==> src/rtl/serial_sub_ctrl_if.sv <==
// Handshake and data bundle between a requester and the bit-serial subtractor.
//
// Handshake: the requester raises start for one or more cycles with a, b and
// bin stable; the block accepts it only on a rising edge where it is idle. After
// acceptance the block ignores start and the operand lines until it has raised
// done for exactly one cycle and returned to idle. busy marks the computation
// cycles. diff and borrow_out are valid from the done cycle until the next
// accepted start.
interface serial_sub_ctrl_if #(
    parameter int WIDTH = 8
);
    logic             start;
    logic [WIDTH-1:0] a;
    logic [WIDTH-1:0] b;
    logic             bin;
    logic             busy;
    logic             done;
    logic [WIDTH-1:0] diff;
    logic             borrow_out;

    // Requester side
    modport master (
        output start, a, b, bin,
        input  busy, done, diff, borrow_out
    );

    // Subtractor side
    modport slave (
        input  start, a, b, bin,
        output busy, done, diff, borrow_out
    );
endinterface

==> src/rtl/serial_sub_ctrl.sv <==
// Bit-serial subtractor: one shared full-subtractor cell walks a WIDTH-bit
// operand pair LSB first, one bit per clock, with the borrow held in a register.
module serial_sub_ctrl #(
    parameter int WIDTH = 8
) (
    input  logic                clk,
    input  logic                rst_n,
    serial_sub_ctrl_if.slave    bus,
    output logic [1:0]          dbg_state
);
    localparam int CW = (WIDTH > 1) ? $clog2(WIDTH) : 1;

    typedef enum logic [1:0] {
        IDLE = 2'd0,
        RUN  = 2'd1,
        DONE = 2'd2
    } state_t;

    state_t           state;
    state_t           state_nx;
    logic             load;
    logic             last;

    logic [WIDTH-1:0] a_sr;
    logic [WIDTH-1:0] b_sr;
    logic [WIDTH-1:0] res_sr;
    logic             brw;
    logic             bout_r;
    logic [CW-1:0]    cnt;

    logic             cell_x;
    logic             cell_y;
    logic             cell_c;
    logic             cell_d;
    logic             cell_bo;

    // Full-subtractor cell on the current LSBs and the running borrow
    assign cell_x  = a_sr[0];
    assign cell_y  = b_sr[0];
    assign cell_c  = brw;
    assign cell_d  = cell_x ^ cell_y ^ cell_c;
    assign cell_bo = (~cell_x & cell_y) | (~(cell_x ^ cell_y) & cell_c);

    // Next state, start acceptance and last-bit detection
    always_comb begin
        state_nx = state;
        load     = 1'b0;
        last     = 1'b0;
        case (state)
            IDLE: begin
                if (bus.start) begin
                    load     = 1'b1;
                    state_nx = RUN;
                end
            end
            RUN: begin
                if (cnt == CW'(WIDTH - 1)) begin
                    last     = 1'b1;
                    state_nx = DONE;
                end
            end
            DONE: begin
                state_nx = IDLE;
            end
            default: begin
                state_nx = IDLE;
            end
        endcase
    end

    // State register
    always_ff @(posedge clk or negedge rst_n) begin
        if (!rst_n) begin
            state <= IDLE;
        end else begin
            state <= state_nx;
        end
    end

    // Operand capture on accept, then one bit per clock while running
    always_ff @(posedge clk or negedge rst_n) begin
        if (!rst_n) begin
            a_sr   <= '0;
            b_sr   <= '0;
            res_sr <= '0;
            brw    <= 1'b0;
            bout_r <= 1'b0;
            cnt    <= '0;
        end else if (load) begin
            a_sr   <= bus.a;
            b_sr   <= bus.b;
            brw    <= bus.bin;
            res_sr <= '0;
            bout_r <= 1'b0;
            cnt    <= '0;
        end else if (state == RUN) begin
            a_sr   <= {1'b0, a_sr[WIDTH-1:1]};
            b_sr   <= {1'b0, b_sr[WIDTH-1:1]};
            res_sr <= {cell_d, res_sr[WIDTH-1:1]};
            brw    <= cell_bo;
            if (last) begin
                // Counter parks at WIDTH-1 until the next accepted start
                bout_r <= cell_bo;
            end else begin
                cnt <= cnt + 1'b1;
            end
        end
    end

    assign bus.busy       = (state == RUN);
    assign bus.done       = (state == DONE);
    assign bus.diff       = res_sr;
    assign bus.borrow_out = bout_r;
    assign dbg_state      = state;
endmodule

==> src/flat_wrapper.sv <==
// flat-port wrapper written by rule: the top's interface ports become plain ports
module serial_sub_ctrl_flat 
#(
    parameter int WIDTH = 8
)
  (clk, rst_n, dbg_state, bus_start, bus_a, bus_b, bus_bin, bus_busy, bus_done, bus_diff, bus_borrow_out);
  serial_sub_ctrl_if #(.WIDTH(WIDTH)) bus_i ();
  input  logic clk;
  input  logic rst_n;
  output logic [1:0] dbg_state;
  input wire logic [$bits(bus_i.start)-1:0] bus_start;
  input wire logic [$bits(bus_i.a)-1:0] bus_a;
  input wire logic [$bits(bus_i.b)-1:0] bus_b;
  input wire logic [$bits(bus_i.bin)-1:0] bus_bin;
  output wire logic [$bits(bus_i.busy)-1:0] bus_busy;
  output wire logic [$bits(bus_i.done)-1:0] bus_done;
  output wire logic [$bits(bus_i.diff)-1:0] bus_diff;
  output wire logic [$bits(bus_i.borrow_out)-1:0] bus_borrow_out;
  assign bus_i.start = bus_start;
  assign bus_i.a = bus_a;
  assign bus_i.b = bus_b;
  assign bus_i.bin = bus_bin;
  assign bus_busy = bus_i.busy;
  assign bus_done = bus_i.done;
  assign bus_diff = bus_i.diff;
  assign bus_borrow_out = bus_i.borrow_out;
  serial_sub_ctrl #(.WIDTH(WIDTH)) u_core (.clk(clk), .rst_n(rst_n), .bus(bus_i), .dbg_state(dbg_state));
endmodule
==> config.mk <==
export PLATFORM = ihp-sg13g2
export DESIGN_NAME = serial_sub_ctrl_flat
export DESIGN_NICKNAME = d
export VERILOG_FILES = /design/src/rtl/serial_sub_ctrl_if.sv /design/src/rtl/serial_sub_ctrl.sv /design/src/flat_wrapper.sv
export SDC_FILE = /design/constraint.sdc
export NUM_CORES = 1
export LEC_CHECK = 0
export ABC_AREA = 1
export BUFFER_PORTS_ARGS = -buffer_cell sg13g2_buf_2
export CORE_MARGIN = 20
export CORE_UTILIZATION = 58
export DETAILED_ROUTE_END_ITERATION = 10
export PLACE_DENSITY = 0.86
export SETUP_SLACK_MARGIN = 0.05
export SYNTH_ARGS = -nofsm -noshare
export SYNTH_HDL_FRONTEND = slang
export SYNTH_SLANG_ARGS = --single-unit
==> constraint.sdc <==
create_clock -name clk -period 2.2 [get_ports clk]
set_input_delay 0.44 -clock clk [delete_from_list [all_inputs] [get_ports clk]]
set_output_delay 0.44 -clock clk [all_outputs]
set_load 0.01 [all_outputs]
==> flow_summary_export.csv, run 1 <==
group,metric,value,unit
clocking,clock_latency,0.22,ns
clocking,clock_path_buffers,2,
pwr,p_clk_frac,0.108,
pwr,p_seq_frac,0.625,
detailed_routing,drt-total-wl,4730,um
detailed_routing,dr.pass1.iters,4,
yosys,synth-seq-area-share,0.573,
pwr,p_switching,0.000529,W
yosys,synth.area.top_cells,"dfrbpq_1, nand2_1, nand3_1",
floorplan,core,0.00432,mm2
detailed_routing,vias,1200,
global_routing,grtUsageTotal,0.0626,
floorplan,fp-row-count,17,
final_layout,antennaDiodeCount,0,
timing,fin_setup_tns,0,ns
timing,max_slew_margin,0.908,
clocking,root_buffer,"buf_2",
floorplan,io_pins,33,
detailed_routing,viasPerCell,5.63,
timing,drv_fanout,0,
worst_setup_path,required,1.76,ns
worst_setup_path,cp_max_fo,8,
pwr,p_per_area,628,mW/mm2
floorplan,tap_cells,0,
yosys,synth_fp_nets,184,
final_layout,final_util,0.700,
global_routing,use_metal2,0.170,
timing,skew,0.00739,ns
final_layout,drive_above_1_share,0.258,
worst_setup_path,critPathLaunchType,"flip-flop",
placement,hpwl,3600,um
worst_setup_path,cp.arrival,0.77,ns
detailed_routing,wl_metal4,207,um
timing,fin_crit_sh,0.548,
timing,rsz0062_at_grt,"no",
detailed_routing,route.metal3.wl,1970,um
timing,setup_slack,0.994,ns
final_layout,mostFrequentLayoutCell,"nand2_1",
clocking,cts_made_buffers,9,
global_routing,grt_pass1_vias,1221,
final_layout,area_growth_syn_to_layout,14.0,%
global_routing,gr-usage-metal4,0.000867,
floorplan,die_area,0.0116,mm2
pwr,swShare,0.279,
global_routing,grt_max_degree,9,
pwr,combPwrFrac,0.267,
clocking,holdBufCountCts,0,
floorplan,die_h,108,um
pwr,p_leak,94.3,nW
detailed_routing,ant_nets,0,
hold_path,hp-class,"flip-flop to flip-flop",
clocking,cts_resized,0,
worst_setup_path,critPathCaptureType,"output port",
pwr,vdd_drop_max,13.1,mV
clocking,cts_setup_buffers,0,
final_layout,multi_input_area,943,um2
final_layout,final_nets,234,
yosys,syn_area,0.00265,mm2
final_layout,ff_latch_area,0.00152,mm2
placement,dp_slack,0.851,ns
final_layout,mostFrequentLayoutCells,"nand2_1, buf_2, dfrbpq_1",
final_layout,final_area,0.00302,mm2
clocking,h-tree-depth,3,
detailed_routing,metal2_length,2530,um
timing,hold_violations,0,
yosys,yosysUniqueCellTypes,19,
hold_path,whs_path_depth,2,
clocking,cts_tree,"built",
placement,routabilityCongestion,0.512,
floorplan,fp.dieW,108,um
placement,post_dp_cell_area,0.00293,mm2
detailed_routing,drtIter0Drc,64,
yosys,synth_top_cell_area_share,0.573,
yosys,synth_seq_cells,31,
yosys,postSynthCellCount,164,
floorplan,start_util,0.614,
pwr,p_int,0.00137,W
global_routing,grt_antenna_before_repair,0,
clocking,clkSinkCount,31,
global_routing,metal3_usage,0.0898,
final_layout,fill_cells,217,
timing,setup_viol,0,
timing,slew_viol_final,0,
timing,fmax,0.829,GHz
timing,tightestPinTransition,0.231,ns
timing,period_needed,1.21,ns
detailed_routing,wl_per_cell,22.2,um
yosys,synth_area_leader_cell,"dfrbpq_1",
global_routing,busiest_layer,"Metal2",
worst_setup_path,worstSetupPathType,"flip-flop to output port",
clocking,path_clk_slew,0.05,ns
yosys,avgSynthCellArea,16.2,um2
detailed_routing,drc_errors,0,
outcome,outcome,"complete, no violations",
global_routing,grt_pass1_wl,7670,um
placement,io_buffers,32,
yosys,yosysWarnings,1,
worst_setup_path,rr_worst_depth,7,
flow_run,drv_cap,0,
global_routing,gr-total-overflow,0,
-- power by group through the flow --
stage	combinational, W	clock (W)	sequential, W
finish	0.000506	0.000205	0.00119
global route	0.000574	0.000229	0.00121
CTS	0.000514	0.000211	0.00119
detailed placement	0.000506	0	0.00120
global placement	0.000484	0	0.00119
floorplan	0.000343	0	0.00119
-- sequential cells by signal, summed over array words and instances, names as in the netlist --
signal                 flops
u_core.a_sr                8
u_core.b_sr                8
u_core.bus.diff            8
u_core.cnt                 3
u_core.dbg_state           2
u_core.brw                 1
u_core.bus.borrow_out      1
-- synthesized netlist by cell type --
cell type and number:
xor2_1 1, inv_8 1, nand3_1 20, a21oi_1 2
nand2_2 10, inv_2 1, nor2_2 1, inv_4 1
nor2b_1 2, buf_8 1, nand2b_1 2, a22oi_1 1
inv_1 12, buf_2 2, nand2_1 59, o21ai_1 10
nor2_1 6, buf_16 1, dfrbpq_1 31
-- layout make-up --
type                            count  share of cell area
Sequential cell                    31               0.503
Timing Repair Buffer               43               0.123
Clock inverter                      1             0.00180
Clock buffer                        9              0.0270
Inverter                           15              0.0336
Multi-Input combinational cell    114               0.312
-- worst max-delay path, cell delays in order, from the launching register on --
cell,delay [ns]
dfrbpq_1,0.24
nand2_2,0.17
inv_2,0.05
buf_2,0.09
-- through the flow --
stage | cells | hold slack (ns) | total power (W)
after floorplan | 164 | 0.276 | 0.00153
after global placement | 203 | 0.283 | 0.00167
after detailed placement | 203 | 0.296 | 0.00171
after CTS | 213 | 0.309 | 0.00191
after global routing | 213 | 0.323 | 0.00201
final | 213 | 0.307 | 0.00190
-- worst paths after layout --
kind                                startpoint            endpoint  slack [ns]
max                        u_core.dbg_state[0]            bus_busy        0.99
min                         u_core.bus.diff[0]  u_core.bus.diff[0]        0.31
max reg2reg                u_core.dbg_state[1]      u_core.b_sr[6]        1.10
min reg2reg                 u_core.bus.diff[0]  u_core.bus.diff[0]        0.31
max in group asynchronous                rst_n      u_core.a_sr[6]        1.29
min in group asynchronous                rst_n  u_core.bus.diff[0]        0.43
-- logic make-up (layout without fill, tap and decap cells) --
| logic type | count (synthesis) | count (layout) | synth area share |
|---|---|---|---|
| buffers and inverters | 19 | 68 | 0.0712 |
| xor gates and xnor gates | 1 | 1 | 0.00548 |
| AOI/OAI and AO/OA | 13 | 13 | 0.0452 |
| and+or+nand+nor | 100 | 100 | 0.305 |
| DFF | 31 | 31 | 0.573 |
-- routing by layer --
metal   share of wire  up-vias
Metal1              -      641
Metal2           0.54      513
Metal3           0.42       44
Metal4          0.044        2
Metal5         0.0036        -
Power figures use the tool's default switching activity.
==> inputs of run 2 (changes only) <==
--- a/config.mk
+++ b/config.mk
@@ -8,9 +8,9 @@
 export ABC_AREA = 1
 export BUFFER_PORTS_ARGS = -buffer_cell sg13g2_buf_2
 export CORE_MARGIN = 20
-export CORE_UTILIZATION = 58
+export CORE_UTILIZATION = 49
 export DETAILED_ROUTE_END_ITERATION = 10
-export PLACE_DENSITY = 0.86
+export PLACE_DENSITY = 0.77
 export SETUP_SLACK_MARGIN = 0.05
 export SYNTH_ARGS = -nofsm -noshare
 export SYNTH_HDL_FRONTEND = slang
==> constraint.sdc (replaced) <==
create_clock -name clk -period 1.05 [get_ports clk]
set_input_delay 0.21 -clock clk [delete_from_list [all_inputs] [get_ports clk]]
set_output_delay 0.21 -clock clk [all_outputs]
set_load 0.01 [all_outputs]
==> run 2 against run 1 <==
Net effect: via count up 2.3%; hold slack worse by 0.15 ns; clock skew down 0.0027 ns; combinational power up 150%; sequential share of layout area down 2.9 points; count of clock-buffer cells in the layout unchanged; critical path depth up 5; cell area up 6.3%; flip-flop and latch count unchanged; die area up 11%; wire length up 6.6%; largest cell class unchanged; highest routed layer is now Metal4.
==> flow_summary_export.csv, run 2 (synthesis gave the netlist of run 1 again) <==
group,metric,value,unit
timing,skew,0.00473,ns
worst_setup_path,critPathLaunchType,"flip-flop",
global_routing,metal3_usage,0.0781,
global_routing,grt_pass1_vias,1196,
worst_setup_path,cp_max_fo,7,
clocking,cts_made_buffers,9,
final_layout,drive_above_1_share,0.284,
final_layout,mostFrequentLayoutCell,"nand2_1",
floorplan,start_util,0.534,
floorplan,tap_cells,0,
worst_setup_path,cp.arrival,1.01,ns
final_layout,area_growth_syn_to_layout,21.1,%
timing,fmax,1.06,GHz
detailed_routing,viasPerCell,5.46,
global_routing,grt_max_degree,9,
outcome,outcome,"complete, no violations",
pwr,p_switching,0.00118,W
pwr,p_seq_frac,0.574,
floorplan,die_h,114,um
pwr,p_leak,125,nW
timing,max_slew_margin,0.906,
detailed_routing,ant_nets,0,
worst_setup_path,timing.rr.start,"u_core.dbg_state[1]",
floorplan,core,0.00496,mm2
pwr,vdd_drop_max,9.06,mV
detailed_routing,vias,1228,
timing,rsz0062_at_grt,"no",
clocking,h-tree-depth,3,
floorplan,io_pins,33,
placement,hpwl,3790,um
global_routing,busiest_layer,"Metal2",
floorplan,fp.dieW,114,um
detailed_routing,dr.pass1.iters,4,
worst_setup_path,crit_path_start,"u_core.dbg_state[1]",
global_routing,gr-total-overflow,0,
timing,tightestPinTransition,0.237,ns
worst_setup_path,required,1.12,ns
detailed_routing,drc_errors,0,
timing,drv_fanout,0,
global_routing,use_metal2,0.163,
clocking,root_buffer,"buf_4",
flow_run,drv_cap,0,
final_layout,mostFrequentLayoutCells,"nand2_1, buf_2, dfrbpq_1",
clocking,cts_tree,"built",
detailed_routing,wl_per_cell,22.4,um
pwr,combPwrFrac,0.291,
clocking,clock_path_buffers,2,
detailed_routing,drt-total-wl,5040,um
global_routing,grtUsageTotal,0.0574,
worst_setup_path,worstSetupPathType,"flip-flop to flip-flop",
timing,fin_crit_sh,0.895,
timing,period_needed,0.940,ns
clocking,clkSinkCount,31,
floorplan,die_area,0.0129,mm2
timing,slew_viol_final,0,
placement,routabilityCongestion,0.502,
clocking,path_clk_slew,0.04,ns
pwr,p_clk_frac,0.135,
final_layout,fill_cells,271,
timing,hold_violations,0,
global_routing,grt_antenna_before_repair,0,
pwr,p_int,0.00317,W
floorplan,fp-row-count,18,
placement,io_buffers,32,
hold_path,hp-class,"input port to flip-flop",
detailed_routing,drtIter0Drc,49,
timing,worst_hold_slack,0.160,ns
timing,setup_viol,0,
pwr,p_per_area,1350,mW/mm2
clocking,clock_latency,0.22,ns
final_layout,final_nets,246,
worst_setup_path,critPathCaptureType,"flip-flop",
global_routing,grt_pass1_wl,7700,um
pwr,swShare,0.272,
global_routing,gr-usage-metal4,0,
timing,fin_setup_tns,0,ns
hold_path,hp-start,"bus_a[7]",
final_layout,antennaDiodeCount,0,
==> run 2: cell count changes in the layout (fill, tap and decap cells not counted), sizes merged <==
cell / before / now
buf: 52 / 64
==> run 2: cell type report <==
class	instances	area, um2	share of cell area
Sequential cell	31	1520	0.474
Multi-Input combinational cell	114	943	0.294
Timing Repair Buffer	55	504	0.157
Clock buffer	9	131	0.0407
Inverter	15	105	0.0328
Clock inverter	1	5.44	0.00169
==> run 2: routing by layer <==
| metal | part of all wire | wire, um | vias up |
|---|---|---|---|
| Metal5 | 0 | 0 | - |
| Metal4 | 0.026 | 129 | 0 |
| Metal3 | 0.40 | 1990 | 23 |
| Metal2 | 0.58 | 2910 | 541 |
| Metal1 | - | - | 664 |
==> run 2: through the flow <==
stage	util	cells	instance area (um2)	setup slack (ns)	power, W
floorplan	-	164	2650	0.227	0.00321
global placement	0.597	206	2960	0.124	0.00354
detailed placement	0.597	206	2960	0.111	0.00360
CTS	0.629	217	3120	0.0335	0.00424
global route	0.647	225	3210	0.0574	0.00459
finish	0.647	225	3210	0.110	0.00435
==> run 2: power by group through the flow <==
stage	Sequential (W)	Clock, W	Combinational (W)
after global placement	0.00249	0	0.00105
final	0.00250	0.000586	0.00126
after floorplan	0.00249	0	0.000719
after global routing	0.00253	0.000652	0.00140
after detailed placement	0.00251	0	0.00109
after CTS	0.00249	0.000603	0.00114
==> run 2: worst max-delay path: stages, from the launching register on <==
cell      delay [ns]
dfrbpq_2        0.20
inv_4           0.03
nand2_2         0.05
buf_2           0.11
nand2_2         0.13
inv_8           0.05
buf_2           0.10
nand2_1         0.07
o21ai_1         0.06
==> run 2: final timing paths <==
check	endpoint	slack, ns	depth (start not counted)
setup reg to reg	u_core.bus.diff[5]	0.11	8
hold / removal	u_core.a_sr[7]	0.16	3
min in group asynchronous	u_core.b_sr[7]	0.22	1
hold reg to reg	u_core.a_sr[7]	0.30	2
setup / recovery	u_core.bus.diff[5]	0.11	8
max in group asynchronous	u_core.a_sr[0]	0.52	2
==> run 2: what timing repair did <==
item                       CTS  global route
setup buffers                1             8
pin swaps                    1             1
hold buffers                 0             0
setup endpoints to repair    1            16
gates resized for setup      3             8
==> inputs of run 3 (changes only) <==
==> constraint.sdc (replaced) <==
create_clock -name clk -period 1.05 [get_ports clk]
set_input_delay 0.1575 -clock clk [delete_from_list [all_inputs] [get_ports clk]]
set_output_delay 0.1575 -clock clk [all_outputs]
set_load 0.01 [all_outputs]
==> run 3 against run 2 <==
Net effect: global-route usage is 0.12 points higher; cell count down 3.6%; first-iteration DRC count up 69%; critical path depth unchanged; sequential share of layout area increased by 1.2 points; clock skew rose by 0.00061 ns; cell area shrank 2.4%; utilization fell by 1.6 points; die area unchanged; highest routed layer unchanged.
==> flow_summary_export.csv, run 3 (synthesis gave the netlist of run 1 again) <==
group,metric,value,unit
final_layout,fill_cells,273,
timing,hold_violations,0,
hold_path,hp-class,"input port to flip-flop",
detailed_routing,dr.pass1.iters,4,
timing,period_needed,0.934,ns
worst_setup_path,timing.rr.start,"u_core.dbg_state[1]",
outcome,outcome,"complete, no violations",
final_layout,mostFrequentLayoutCell,"nand2_1",
timing,setup_viol,0,
floorplan,die_area,0.0129,mm2
floorplan,io_pins,33,
clocking,clock_path_buffers,2,
worst_setup_path,path_buf_inv,4,
timing,tightestPinTransition,0.228,ns
timing,max_slew_margin,0.909,
clocking,path_clk_slew,0.04,ns
floorplan,die_h,114,um
final_layout,mostFrequentLayoutCells,"nand2_1, buf_2, dfrbpq_1",
clocking,holdBufCountCts,0,
detailed_routing,viasPerCell,5.64,
worst_setup_path,worstSetupPathType,"flip-flop to flip-flop",
placement,routabilityCongestion,0.504,
worst_setup_path,cp_max_fo,7,
detailed_routing,vias,1224,
placement,io_buffers,32,
detailed_routing,ant_nets,0,
worst_setup_path,cpLargestDelayFamily,"buffers and inverters",
floorplan,tap_cells,0,
timing,drv_fanout,0,
pwr,p_per_area,1360,mW/mm2
worst_setup_path,cp_slowest_stage_delay,0.20,ns
worst_setup_path,crit_path_start,"u_core.dbg_state[1]",
floorplan,fp.dieW,114,um
timing,worst_hold_slack,0.105,ns
floorplan,core,0.00496,mm2
global_routing,grt_pass1_vias,1318,
hold_path,hp-start,"bus_b[7]",
placement,hpwl,3920,um
timing,skew,0.00534,ns
worst_setup_path,cp.arrival,1.03,ns
detailed_routing,drt-total-wl,5040,um
clocking,h-tree-depth,3,
timing,fmax,1.07,GHz
worst_setup_path,cp_cell_sequence,"inv_4 -> nand2_2 -> buf_4 -> nand2_2 -> inv_8 -> buf_2 -> nand2_2 -> nand3_1",
flow_run,drv_cap,0,
pwr,vdd_drop_max,10.9,mV
worst_setup_path,crit_top_cell,"nand2_2",
global_routing,gr-total-overflow,0,
pwr,p_leak,130,nW
worst_setup_path,critPathCaptureType,"flip-flop",
timing,fin_setup_tns,0,ns
final_layout,antennaDiodeCount,0,
floorplan,fp-row-count,18,
global_routing,grt_max_degree,9,
worst_setup_path,critPathLaunchType,"flip-flop",
global_routing,grt_pass1_wl,8120,um
clocking,cts_tree,"built",
timing,slew_viol_final,0,
timing,rsz0062_at_grt,"no",
clocking,clkSinkCount,31,
detailed_routing,wl_per_cell,23.2,um
clocking,cts_made_buffers,9,
detailed_routing,drtIter0Drc,83,
worst_setup_path,r2r_slack,0.12,ns
clocking,clock_latency,0.21,ns
global_routing,grtUsageTotal,0.0586,
final_layout,drive_above_1_share,0.281,
final_layout,final_nets,238,
timing,fin_crit_sh,0.890,
floorplan,start_util,0.534,
global_routing,grt_antenna_before_repair,0,
worst_setup_path,required,1.14,ns
final_layout,area_growth_syn_to_layout,18.2,%
worst_setup_path,worst_path_max_delay_cell,"dfrbpq_2",
detailed_routing,drc_errors,0,
clocking,root_buffer,"buf_4",
[run 3: cell count changes in the layout (fill, tap and decap cells not counted), sizes merged]
cell | previous run | this run
buf | 64 | 56
[run 3: path summary, 6_finish.rpt]
kind	to	depth (start not counted)
hold reg to reg	u_core.bus.diff[0]	2
max in group asynchronous	u_core.b_sr[1]	2
min in group asynchronous	u_core.bus.diff[4]	1
setup reg to reg	u_core.b_sr[4]	8
setup / recovery	u_core.b_sr[4]	8
hold / removal	u_core.b_sr[7]	3
[run 3: timing repair]
| item | in CTS | in global routing |
|---|---|---|
| pin swaps | 2 | 1 |
| setup buffers | 3 | 0 |
| gates resized for setup | 3 | 5 |
| endpoints found under the hold margin | 0 | 0 |
| endpoints found under the setup margin | 1 | 15 |
[run 3: metal layers]
| metal | up-vias | track usage | wire, um |
|---|---|---|---|
| Metal4 | 0 | 0.00494 | 193 |
| Metal2 | 542 | 0.158 | 2880 |
| Metal1 | 652 | - | - |
| Metal5 | - | 0 | 0 |
| Metal3 | 30 | 0.0824 | 1970 |
[run 3: per-stage QoR]
step	std cells	total power [W]	utilization	instance area (um2)	setup WS, ns
after CTS	217	0.00422	0.627	3110	0.0394
after floorplan	164	0.00321	-	2650	0.227
after global routing	217	0.00448	0.631	3130	0.0511
after detailed placement	204	0.00361	0.593	2940	0.0858
after global placement	204	0.00353	0.593	2940	0.148
final	217	0.00425	0.631	3130	0.116
[run 3: worst register-to-register path, delay by kind of cell (launching register included)]
family | cells | stage delay (ns)
flip-flops | 1 | 0.20
buffers and inverters | 4 | 0.34
AND/OR/NAND/NOR | 4 | 0.28
[run 3: power breakdown]
part	total, W	internal (W)	switching (W)
clock	0.000582	0.000315	0.000267
sequential	0.00251	0.00229	0.000225
combinational	0.00116	0.000490	0.000665
total	0.00425	0.00309	0.00116
[run 3: cell type report]
cell class / instances / area [um2] / share of cell area
Multi-Input combinational cell: 114 / 943 / 0.301
Clock buffer: 9 / 131 / 0.0417
Timing Repair Buffer: 47 / 426 / 0.136
Sequential cell: 31 / 1520 / 0.486
Clock inverter: 1 / 5.44 / 0.00174
Inverter: 15 / 105 / 0.0336
